**src/rtl/reg_bank.sv**
```systemverilog
// Register bank with per-entry valid flags and a written-entry counter.
// Optional macro REG_BANK_BYPASS_EN forwards write data to out/valid while load=1.
module reg_bank #(
  parameter int WIDTH      = 16,
  parameter int ADDR_WIDTH = 3
) (
  input  logic                  clk,
  input  logic                  reset,
  input  logic [WIDTH-1:0]      in,
  input  logic                  load,
  input  logic [ADDR_WIDTH-1:0] address,
  output logic [WIDTH-1:0]      out,
  output logic                  valid,
  output logic [ADDR_WIDTH:0]   count
);

  localparam int DEPTH = 2 ** ADDR_WIDTH;

  logic [WIDTH-1:0]    regs_q  [DEPTH];
  logic [WIDTH-1:0]    regs_d  [DEPTH];
  logic [DEPTH-1:0]    flags_q;
  logic [DEPTH-1:0]    flags_d;
  logic [ADDR_WIDTH:0] count_q;
  logic [ADDR_WIDTH:0] count_d;

  // count only moves on a first write, so it saturates at DEPTH by construction
  always_comb begin
    regs_d  = regs_q;
    flags_d = flags_q;
    count_d = count_q;
    if (reset) begin
      for (int i = 0; i < DEPTH; i++) begin
        regs_d[i] = '0;
      end
      flags_d = '0;
      count_d = '0;
    end else if (load) begin
      regs_d[address] = in;
      if (!flags_q[address]) begin
        flags_d[address] = 1'b1;
        count_d          = count_q + {{ADDR_WIDTH{1'b0}}, 1'b1};
      end
    end
  end

  always_ff @(posedge clk) begin
    regs_q  <= regs_d;
    flags_q <= flags_d;
    count_q <= count_d;
  end

  always_comb begin
    out   = regs_q[address];
    valid = flags_q[address];
`ifdef REG_BANK_BYPASS_EN
    if (load && !reset) begin
      out   = in;
      valid = 1'b1;
    end
`else
`endif
  end

  assign count = count_q;

endmodule

```
**config.mk**
```make
export PLATFORM = asap7
export DESIGN_NAME = reg_bank
export DESIGN_NICKNAME = d
export VERILOG_FILES = /design/src/rtl/reg_bank.sv
export SDC_FILE = /design/constraint.sdc
export NUM_CORES = 1
export LEC_CHECK = 0
export BUFFER_PORTS_ARGS = -buffer_cell BUFx3_ASAP7_75t_R
export CORE_AREA = 3 3 14.2 25.5
export CORNER = TC
export CTS_BUF_LIST = BUFx16f_ASAP7_75t_R
export DETAILED_ROUTE_END_ITERATION = 10
export DIE_AREA = 0 0 17.2 28.5
export SETUP_SLACK_MARGIN = 50.0
export SLEW_MARGIN = 15
export SYNTH_ARGS = -nofsm -noshare
export SYNTH_HDL_FRONTEND = slang
export SYNTH_SLANG_ARGS = --single-unit
```
**constraint.sdc**
```tcl
# times in ps, capacitances in fF
create_clock -name clk -period 220 [get_ports clk]
set_clock_uncertainty 15 [all_clocks]
set_input_delay 22 -clock clk [delete_from_list [all_inputs] [get_ports clk]]
set_output_delay 22 -clock clk [all_outputs]
set_load 5 [all_outputs]
```
# Word level (Yosys, flattened, before mapping)

Cells that the tools add are included.

Register bits: 140
Latch bits: 0
Bits in writable memories: 0
Bits in read-only memories: 0
Input bits: 22
Output and inout port bits: 21
Logic and storage cells: 31
Memories kept: 0

Add/sub/neg operators: 1
Multipliers: 0
Divide/modulo/power cells: 0
Order comparisons: 4
Equal/unequal tests: 0
Shift operators: 0
Mux-type cells: 10
Bitwise gates (word level): 3
Reductions and logical operators: 3

Operator list:

| cell                | number |
|---|---|
| $bwmux 128          | 1 |
| $bmux 16 s3         | 1 |
| $demux 16 s3        | 1 |
| $mux 16             | 3 |
| $or 8x8->8          | 1 |
| $add 4x1->4 const B | 1 |
| $ge 4x4->1 const B  | 1 |
| $lt 3x4->1 const B  | 1 |
| $lt 4x1->1 const B  | 1 |
| $not 3->4           | 1 |
| $bmux 1 s3          | 1 |
| $demux 1 s3         | 1 |
| $ge 3x1->1 const B  | 1 |
| $logic_and 1x1->1   | 2 |
| $mux 1              | 2 |
| $reduce_and 2->1    | 1 |
| $not 1->1           | 1 |

# Logic depth before layout (Yosys ltp)

Gate-level depths: netlist of run 1.

Word-level depth: 6
Mapped depth: 8
Gate-level depth less buffers: 6

# Worst setup path before layout of run 1

No wires, ideal clock.

Path type: input to output
Start: input address[0]
End: output out[0]
Arrival: 191.0 ps
Data required time: 183.0 ps
Slack: -8.0 ps
Cell stages on the path: 7
Buffers on the path: 3
Cell sequence: BUFx6f -> INVx3 -> BUFx3 -> BUFx2 -> AO21x1 -> OA222x2 -> OAI21x1

Word-level cells in the longest chain between the ends: 4

Ends and longest elaborated chain:

| what                                        | line | text |
|---|---|---|
| start: declaration                          | 11   | `input logic [ADDR_WIDTH-1:0] address,` |
| $not 3->4 (not written as such)             | 53   | `out = regs_q[address];` |
| $bmux 16 s3                                 | 53   |  |
| $mux 16 (not written as such) (2 in series) | 53   |  |
| end: declaration                            | 12   | `output logic [WIDTH-1:0] out,` |

No other way between the ends. The select of a mux whose other input is x is not followed.

# Worst setup path in the final report of run 1

Start: register regs_q[65] (netlist bit)
End: output out[1]

Word-level cells in the longest chain between the ends: 3

Ends and longest elaborated chain:

| what                                        | line | text |
|---|---|---|
| start: declaration                          | 19   | `logic [WIDTH-1:0] regs_q [DEPTH];` |
| start signal: assignment                    | 47   | `regs_q <= regs_d;` |
| $bmux 16 s3                                 | 53   |  |
| $mux 16 (not written as such) (2 in series) | 53   |  |

No other way between the ends. The select of a mux whose other input is x is not followed.

==> results.md, run 1 <==
- The effective utilization at floorplan is 0.3876.
- Counting cells, the worst reg-to-reg path comes to 8.
- The async set-reset flop share out of synthesis is 0.
- The synthesized netlist cell count is 675.
- The critical-path maximum fanout is 2.
- The part of the Yosys area used for sequential elements is 0.4277.
- The final worst-path cycle share is 1.298.
- After routing, the total negative slack on setup checks comes to -1200 ps.
- The longest clock path from root to sink contains 2 buffers.
- Data on the critical path is required at its endpoint by 183 ps.
- The final hold violation count is 0.
- The number of distinct library cell variants in the gate-level netlist after synthesis is 31.
- The synthesized netlist occupies a cell area of 95.46 um^2.
- Yosys attributes the largest share of cell area to DFFHQNx1_ASAP7_75t_R, OA211x2_ASAP7_75t_R, NAND2x1_ASAP7_75t_R.
- The remaining global-route overflow is 0.
- The number of diodes is 0.
- The classification of the worst setup path is register to output pin.
- The register-to-register setup slack is -38 ps.
- The number of global-route vias before repair was 6577.
- The path class of the lowest-slack min-delay path is input port to register.
- The capturing element type of the critical path is an output pin.
- The final-report max-slew violation count was 0.
- The instance count along the most critical hold path is 3.
- The global routing M3 resource utilization is 0.1322.
- The placeable core area is 246.3 um^2.
- The number of routed nets with antenna violations is 0.
- The horizontal die dimension is 17.20 um.
- The number of nets in the synthesized netlist is 697.
- The total of warnings raised by yosys is 1.
- For this run, the total global-route usage over all layers was measured as 0.06025.
- The worst setup margin is -65.58 ps.
- Setup repair after global routing could not meet its margin everywhere.
- The end of the worst register-to-register path is count[3].
- After detailed routing, the average wire length per cell comes to 2.551 um.
- The detail-routed via count per cell is 7.215.
- The worst hold slack after final layout is 5.127 ps.
- Wires add up to 2528 um.
- VDD sags by at most 9.361 mV.
- The via count of the routed design is 7150.
- In the global route stage, M4 resource usage came out at 0.02062.
- The die covers 490.2 um^2.
- The final standard cell utilization of the core is 0.4983.
- The prevailing post-synth register cell is DFFHQNx1_ASAP7_75t_R.
- The sum of net half-perimeters after detailed placement is 1589 um.
- Data on the critical path arrives at its endpoint at 249 ps.
- Port buffering added 42 buffers.
- The flow ran to the end, but the final reports show violations.
- The maximum number of pins on one net before global-route repair is 54.
- The area added between synthesis and finish is 28.58%.
- The site row count is 82.
- The count of pins on the block boundary is 43.
- The post-layout net count is 836.
- In the final layout, the share of cells above drive strength 1 is 0.6082.
- Clock tree synthesis inserted a total of 17 buffers.
- Measured along the y axis, the die boundary spans 28.50 um.
- Counting I/O delays and the setup requirement, the final critical path takes 285.6 ps.
- The maximum clock frequency is 3502 MHz.
- The total iterations of the first detailed-routing run is 4.
- Clock-pin slew was measured on the worst setup and hold paths at 11 ps.
- The total of endpoints with negative setup slack in the final report is 29.
- The tool flagged a number of max-cap violations equal to 0.
- In this run the number of H-tree levels came out at 4.
- The power density of the placed cells is 16400 mW/mm^2.
- The clock reaches the later pin of the worst-skew pair after 59 ps.
- The transition time of the tightest slew-check pin is 96.89 ps.
- In this run the most critical hold path is launched from in[10].
- The post-synthesis cell type with the largest combined area is DFFHQNx1_ASAP7_75t_R.
- The area share of the largest cell type after synthesis is 0.4277.
- The worst register-to-register path begins at flags_q[1].
- After the first detailed-routing iteration, the DRC count stood at 179.
- The analysis attributes to cell leakage a power of 0.1262 uW.
- The CTS tree is built.
- The checks that failed: negative setup slack.
- By instance count, the leading cell after synthesis is DFFHQNx1_ASAP7_75t_R.
- The nature of the critical path startpoint is a register.
- After detailed routing, the number of remaining DRC violations is 0.
- The root buffer cell chosen for the clock tree is BUFx16f_ASAP7_75t_R.
- The worst max-slew margin expressed relative to the limit is 0.6972.
- The clock drives 140 sinks.
- The peak-usage layer in the global routing report is M3.
- Counting flops and latches in the post-synthesis netlist gives 140.
- The destination of the worst hold path is regs_q[26].
- The global routing M2 resource utilization is 0.1222.
- The first global-routing pass estimated 3736 um of wire.
- The commonest cells after synthesis are DFFHQNx1_ASAP7_75t_R, NAND2x1_ASAP7_75t_R, OA211x2_ASAP7_75t_R, AND2x2_ASAP7_75t_R.
- Dividing the synthesized area by the synthesized cell count gives 0.1414 um^2.
- At the end of routability-driven placement, the weighted congestion stood at 0.5525.
[stage by stage]
step / instance area (um^2) / power (uW) / instances / setup slack [ps]
3_5_place_dp: 106.7 / 1103 / 884 / -39.85
3_3_place_gp: 106.7 / 1101 / 884 / -36.44
5_1_grt: 122.7 / 2057 / 991 / -72.68
6_report: 122.7 / 2013 / 991 / -65.58
4_1_cts: 120.6 / 2010 / 976 / -66.46
2_1_floorplan: 98.52 / 1044 / 675 / -7.368
[cells in the final DEF (no fill, tap or decap), types with 2 or more instances in the layout]
cell	n
INVx2_ASAP7_75t_R	9
AND3x2_ASAP7_75t_R	2
AO21x1_ASAP7_75t_R	40
BUFx4_ASAP7_75t_R	2
DFFHQNx1_ASAP7_75t_R	140
OA33x2_ASAP7_75t_R	2
BUFx3_ASAP7_75t_R	99
AND2x4_ASAP7_75t_R	4
AND2x2_ASAP7_75t_R	45
BUFx6f_ASAP7_75t_R	46
BUFx12f_ASAP7_75t_R	8
NOR2x2_ASAP7_75t_R	9
OR3x2_ASAP7_75t_R	2
OA211x2_ASAP7_75t_R	130
OA21x2_ASAP7_75t_R	12
OAI21x1_ASAP7_75t_R	7
OAI22x1_ASAP7_75t_R	4
OR3x1_ASAP7_75t_R	5
OA22x2_ASAP7_75t_R	29
INVx1_ASAP7_75t_R	9
NAND2x2_ASAP7_75t_R	25
INVx3_ASAP7_75t_R	13
BUFx16f_ASAP7_75t_R	17
AO221x2_ASAP7_75t_R	2
NAND2x1_ASAP7_75t_R	116
BUFx2_ASAP7_75t_R	29
OA222x2_ASAP7_75t_R	13
[cell families (layout without fill, tap and decap cells)]
| family | Yosys count | in the layout | synth area share |
|---|---|---|---|
| buf+inv | 82 | 234 | 0.06705 |
| simple gates | 213 | 213 | 0.2064 |
| xor+xnor | 1 | 1 | 0.001680 |
| compound gates | 239 | 239 | 0.2972 |
| flops | 140 | 140 | 0.4277 |
[final cells by class]
cell class	count	area, um^2
Clock buffer	17	5.453
Clock inverter	15	0.8748
Fill cell	1224	123.6
Inverter	18	1.239
Multi-Input combinational cell	453	49.78
Sequential cell	140	40.82
Tap cell	164	4.782
Timing Repair Buffer	184	19.79
[worst max-delay path, stage by stage, from the launching register on]
cell                  delay (ps)
DFFHQNx1_ASAP7_75t_R          53
AND2x2_ASAP7_75t_R            25
AO21x1_ASAP7_75t_R            23
OA22x2_ASAP7_75t_R            26
OA222x2_ASAP7_75t_R           36
INVx3_ASAP7_75t_R              9
BUFx6f_ASAP7_75t_R            18
[how the worst max path moves through the flow]
stage	startpoint	to	slack, ps	cells after the start
after CTS	regs_q[74]	out[10]	-66	6
after global routing	regs_q[65]	out[1]	-73	6
after floorplan	flags_q[1]	count[2]	-7	7
after global placement	address[2]	flags_q[6]	-36	7
final	regs_q[65]	out[1]	-66	6
after detailed placement	address[2]	flags_q[0]	-40	7
[per-layer routing]
layer / part of all wire / up-vias / wire length, um
M7: 0 / - / 0
M2: 0.36 / 4046 / 905
M5: 0.018 / 0 / 45
M6: 0 / 0 / 0
M1: - / 2695 / -
M4: 0.084 / 31 / 212
M3: 0.54 / 378 / 1365
[state kept, by name (all words and copies together), names as in the netlist]
register	flops
regs_q	128
flags_q	8
count	4
[timing repair]
item,4_1_cts,5_1_grt
endpoints found under the hold margin,137,0
gates cloned,10,2
pin swaps,59,42
setup buffers,23,13
endpoints found under the setup margin,160,91
gates resized for setup,69,16
hold buffers,27,0
[where the power goes]
group | total (uW) | leakage [uW] | internal (uW) | switching, uW
clock | 878 | 0.00946 | 543 | 336
combinational | 314 | 0.0858 | 168 | 146
sequential | 821 | 0.0310 | 801 | 19.7
Note: power is estimated with default switching activity, not from simulation.
==> inputs of run 2 (changes only) <==
--- a/config.mk
+++ b/config.mk
@@ -11,6 +11,7 @@
 export CTS_BUF_LIST = BUFx16f_ASAP7_75t_R
 export DETAILED_ROUTE_END_ITERATION = 10
 export DIE_AREA = 0 0 17.2 28.5
+export PLACE_DENSITY_LB_ADDON = 0.12
 export SETUP_SLACK_MARGIN = 50.0
 export SLEW_MARGIN = 15
 export SYNTH_ARGS = -nofsm -noshare
==> run 2 against run 1 <==
Effect of this change: the flow still finishes with violations (negative setup slack); power rose by 1.6%; global-route usage rose by 0.51 points; clock power rose by 3.1%; sequential cell count did not move.
==> results.md, run 2 (same netlist as run 1, synthesis figures left out) <==
- The flow ran to the end, but the final reports show violations.
- The checks that failed: negative setup slack.
- The count of pins on the block boundary is 43.
- The clock transition at the register clock pins on the worst setup and hold paths after CTS is 11 ps.
- The number of global-route vias before repair came to 6654.
- Setup slack on the critical path of the routed design comes to -81.56 ps.
- The number of routed nets with antenna violations is 0.
- The remaining global-route overflow is 0.
- The register name with the most flops is regs_q.
- VDD sags by at most 13.60 mV.
- The accumulated negative setup slack is -1389 ps.
- The number of remaining DRC errors is 0.
- In the final design database the tool counted 853 nets.
- In this run the number of H-tree levels came out at 4.
- The number of buffer cells added on primary ports is 42.
- From synthesis to final layout, the design area changed by 29.94%.
- Leaving out fill and tap cells, the most frequent cell in the layout is DFFHQNx1_ASAP7_75t_R.
- For this block, the initial DRC count from the detailed router was 191.
- The via count of the routed design is 7265.
- The data required time at the worst endpoint is 183 ps.
- The worst max-slew margin expressed relative to the limit is 0.7937.
- The clock network latency to the later pin of the worst-skew pair is 63 ps.
- The die footprint is 490.2 um^2.
- Of the cells placed in the final design, the portion with a size suffix greater than 1 is 0.6019.
- In this run, CTS created clock tree buffers numbering 17.
- Setup violations remaining at the end of the flow were counted as 29.
- Measured on the finished design, the core utilization comes to 0.5036.
- Across the run, the number of max-cap violations was 0.
- The final-report max-slew violation count is 0.
- The leakage dissipation is 0.1281 uW.
- The register with the most flip-flops in the layout has 128 of them.
- The path class of the tightest hold or removal check is input port to register.
- The buffer type at the clock tree root is BUFx16f_ASAP7_75t_R.
- Entering global routing, the biggest net connects 85 pins.
- Static timing analysis puts the maximum clock frequency at 3316 MHz.
- The horizontal die dimension is 17.20 um.
- STA puts the critical path data arrival time at 265 ps.
- The M2 layer wirelength in the final routing is 969 um.
- The total iterations of the first detailed-routing run is 4.
- The site row count is 82.
- The routed wire length is 2732 um.
- In the finished design, the share of the clock period the worst path needs comes to 1.371.
- The region available for standard cell placement spans 246.3 um^2.
- The final hold violation count is 0.
- The cell area after layout is 124.0 um^2.
- The die is 28.50 um tall.
- STA classifies the critical path endpoint as an output pin.
- The sum of net half-perimeters after detailed placement is 1714 um.
- The CTS tree is built.
- The total cell area at the placement stage is 108.1 um^2.
- The first global-routing pass estimated 3980 um of wire.
- In the routed layout, each cell is associated on average with a via count of 7.207.
- No sink is reached through more buffers than the 2 on the longest clock path.
- For the pin with the worst max-slew slack, the measured transition is 66.03 ps.
- The number of diodes is 0.
- The classification of the worst setup path is register to output pin.
- In the layout the commonest cells are DFFHQNx1_ASAP7_75t_R, OA211x2_ASAP7_75t_R, NAND2x1_ASAP7_75t_R, BUFx3_ASAP7_75t_R, BUFx6f_ASAP7_75t_R.
- Dividing the detail-routed wire length by the instance count gives 2.710 um.
- The weighted congestion reported at the end of routability-driven placement is 0.5710.
- The shortest period the worst path allows is 301.6 ps.
- The power density of the placed cells is 16490 mW/mm^2.
- The effective utilization at floorplan is 0.3876.
- In the global route stage, overall resource usage came out at 0.06530.
- Setup repair after global routing could not meet its margin everywhere.
- The routed length on M3 is 1486 um.
- Summed over all nets, wire length on M4 after detailed routing comes to 225 um.
- The worst setup path is launched from a register.
- The number of clock sinks is 140.
- In this run the worst path has a maximum fanout of 2.
==> run 2: final cells by class <==
type | instances | area (um^2)
repair buffers | 201 | 21.43
well taps | 164 | 4.782
clock buffers | 18 | 5.774
clock inverters | 14 | 0.7582
multi-input cells | 453 | 49.25
inverters | 18 | 1.210
fillers | 1238 | 122.3
flip-flops and latches | 140 | 40.82
==> run 2: path summary, 6_finish.rpt <==
| path | cells past startpoint | slack, ps | end | startpoint |
|---|---|---|---|---|
| worst max register to register | 9 | -46 | flags_q[6] | flags_q[1] |
| worst min-delay path | 3 | 5 | regs_q[92] | in[12] |
| worst min register to register | 2 | 52 | flags_q[7] | flags_q[7] |
| worst max-delay path | 6 | -82 | out[11] | regs_q[75] |
==> run 2: metal layers <==
metal | vias up | share of wire | GRT usage
M7 | - | 0 | 0
M4 | 42 | 0.082 | 0.02164
M3 | 375 | 0.54 | 0.1447
M5 | 0 | 0.018 | 0.01531
M6 | 0 | 0 | 0
M1 | 2729 | - | -
M2 | 4119 | 0.35 | 0.1315
==> run 2: repair_timing <==
action	CTS	global route
hold buffers	32	0
setup buffers	20	14
pin swaps	45	33
endpoints found under the setup margin	127	107
cloned	7	5
endpoints found under the hold margin	137	0
resized for setup	51	25
==> run 2: where the power goes <==
part,total [uW],internal [uW],switching [uW]
combinational,321,172,149
clock,905,570,334
sequential,820,801,18.9
==> run 2: worst max-delay path, cell delays in order (launching register included) <==
cell and delay [ps]:
DFFHQNx1_ASAP7_75t_R 61, AND2x2_ASAP7_75t_R 28, AO21x1_ASAP7_75t_R 21, OA22x2_ASAP7_75t_R 26, OA222x2_ASAP7_75t_R 37, INVx3_ASAP7_75t_R 9
BUFx6f_ASAP7_75t_R 18
==> run 2: through the flow <==
stage,hold slack [ps],instances,setup slack [ps],total power (uW)
6_report,5.330,1008,-81.56,2045
4_1_cts,0.3430,989,-88.22,2043
3_3_place_gp,48.80,898,-38.34,1110
3_5_place_dp,48.99,898,-39.34,1111
2_1_floorplan,26.14,675,-7.368,1044
5_1_grt,2.794,1008,-86.38,2093
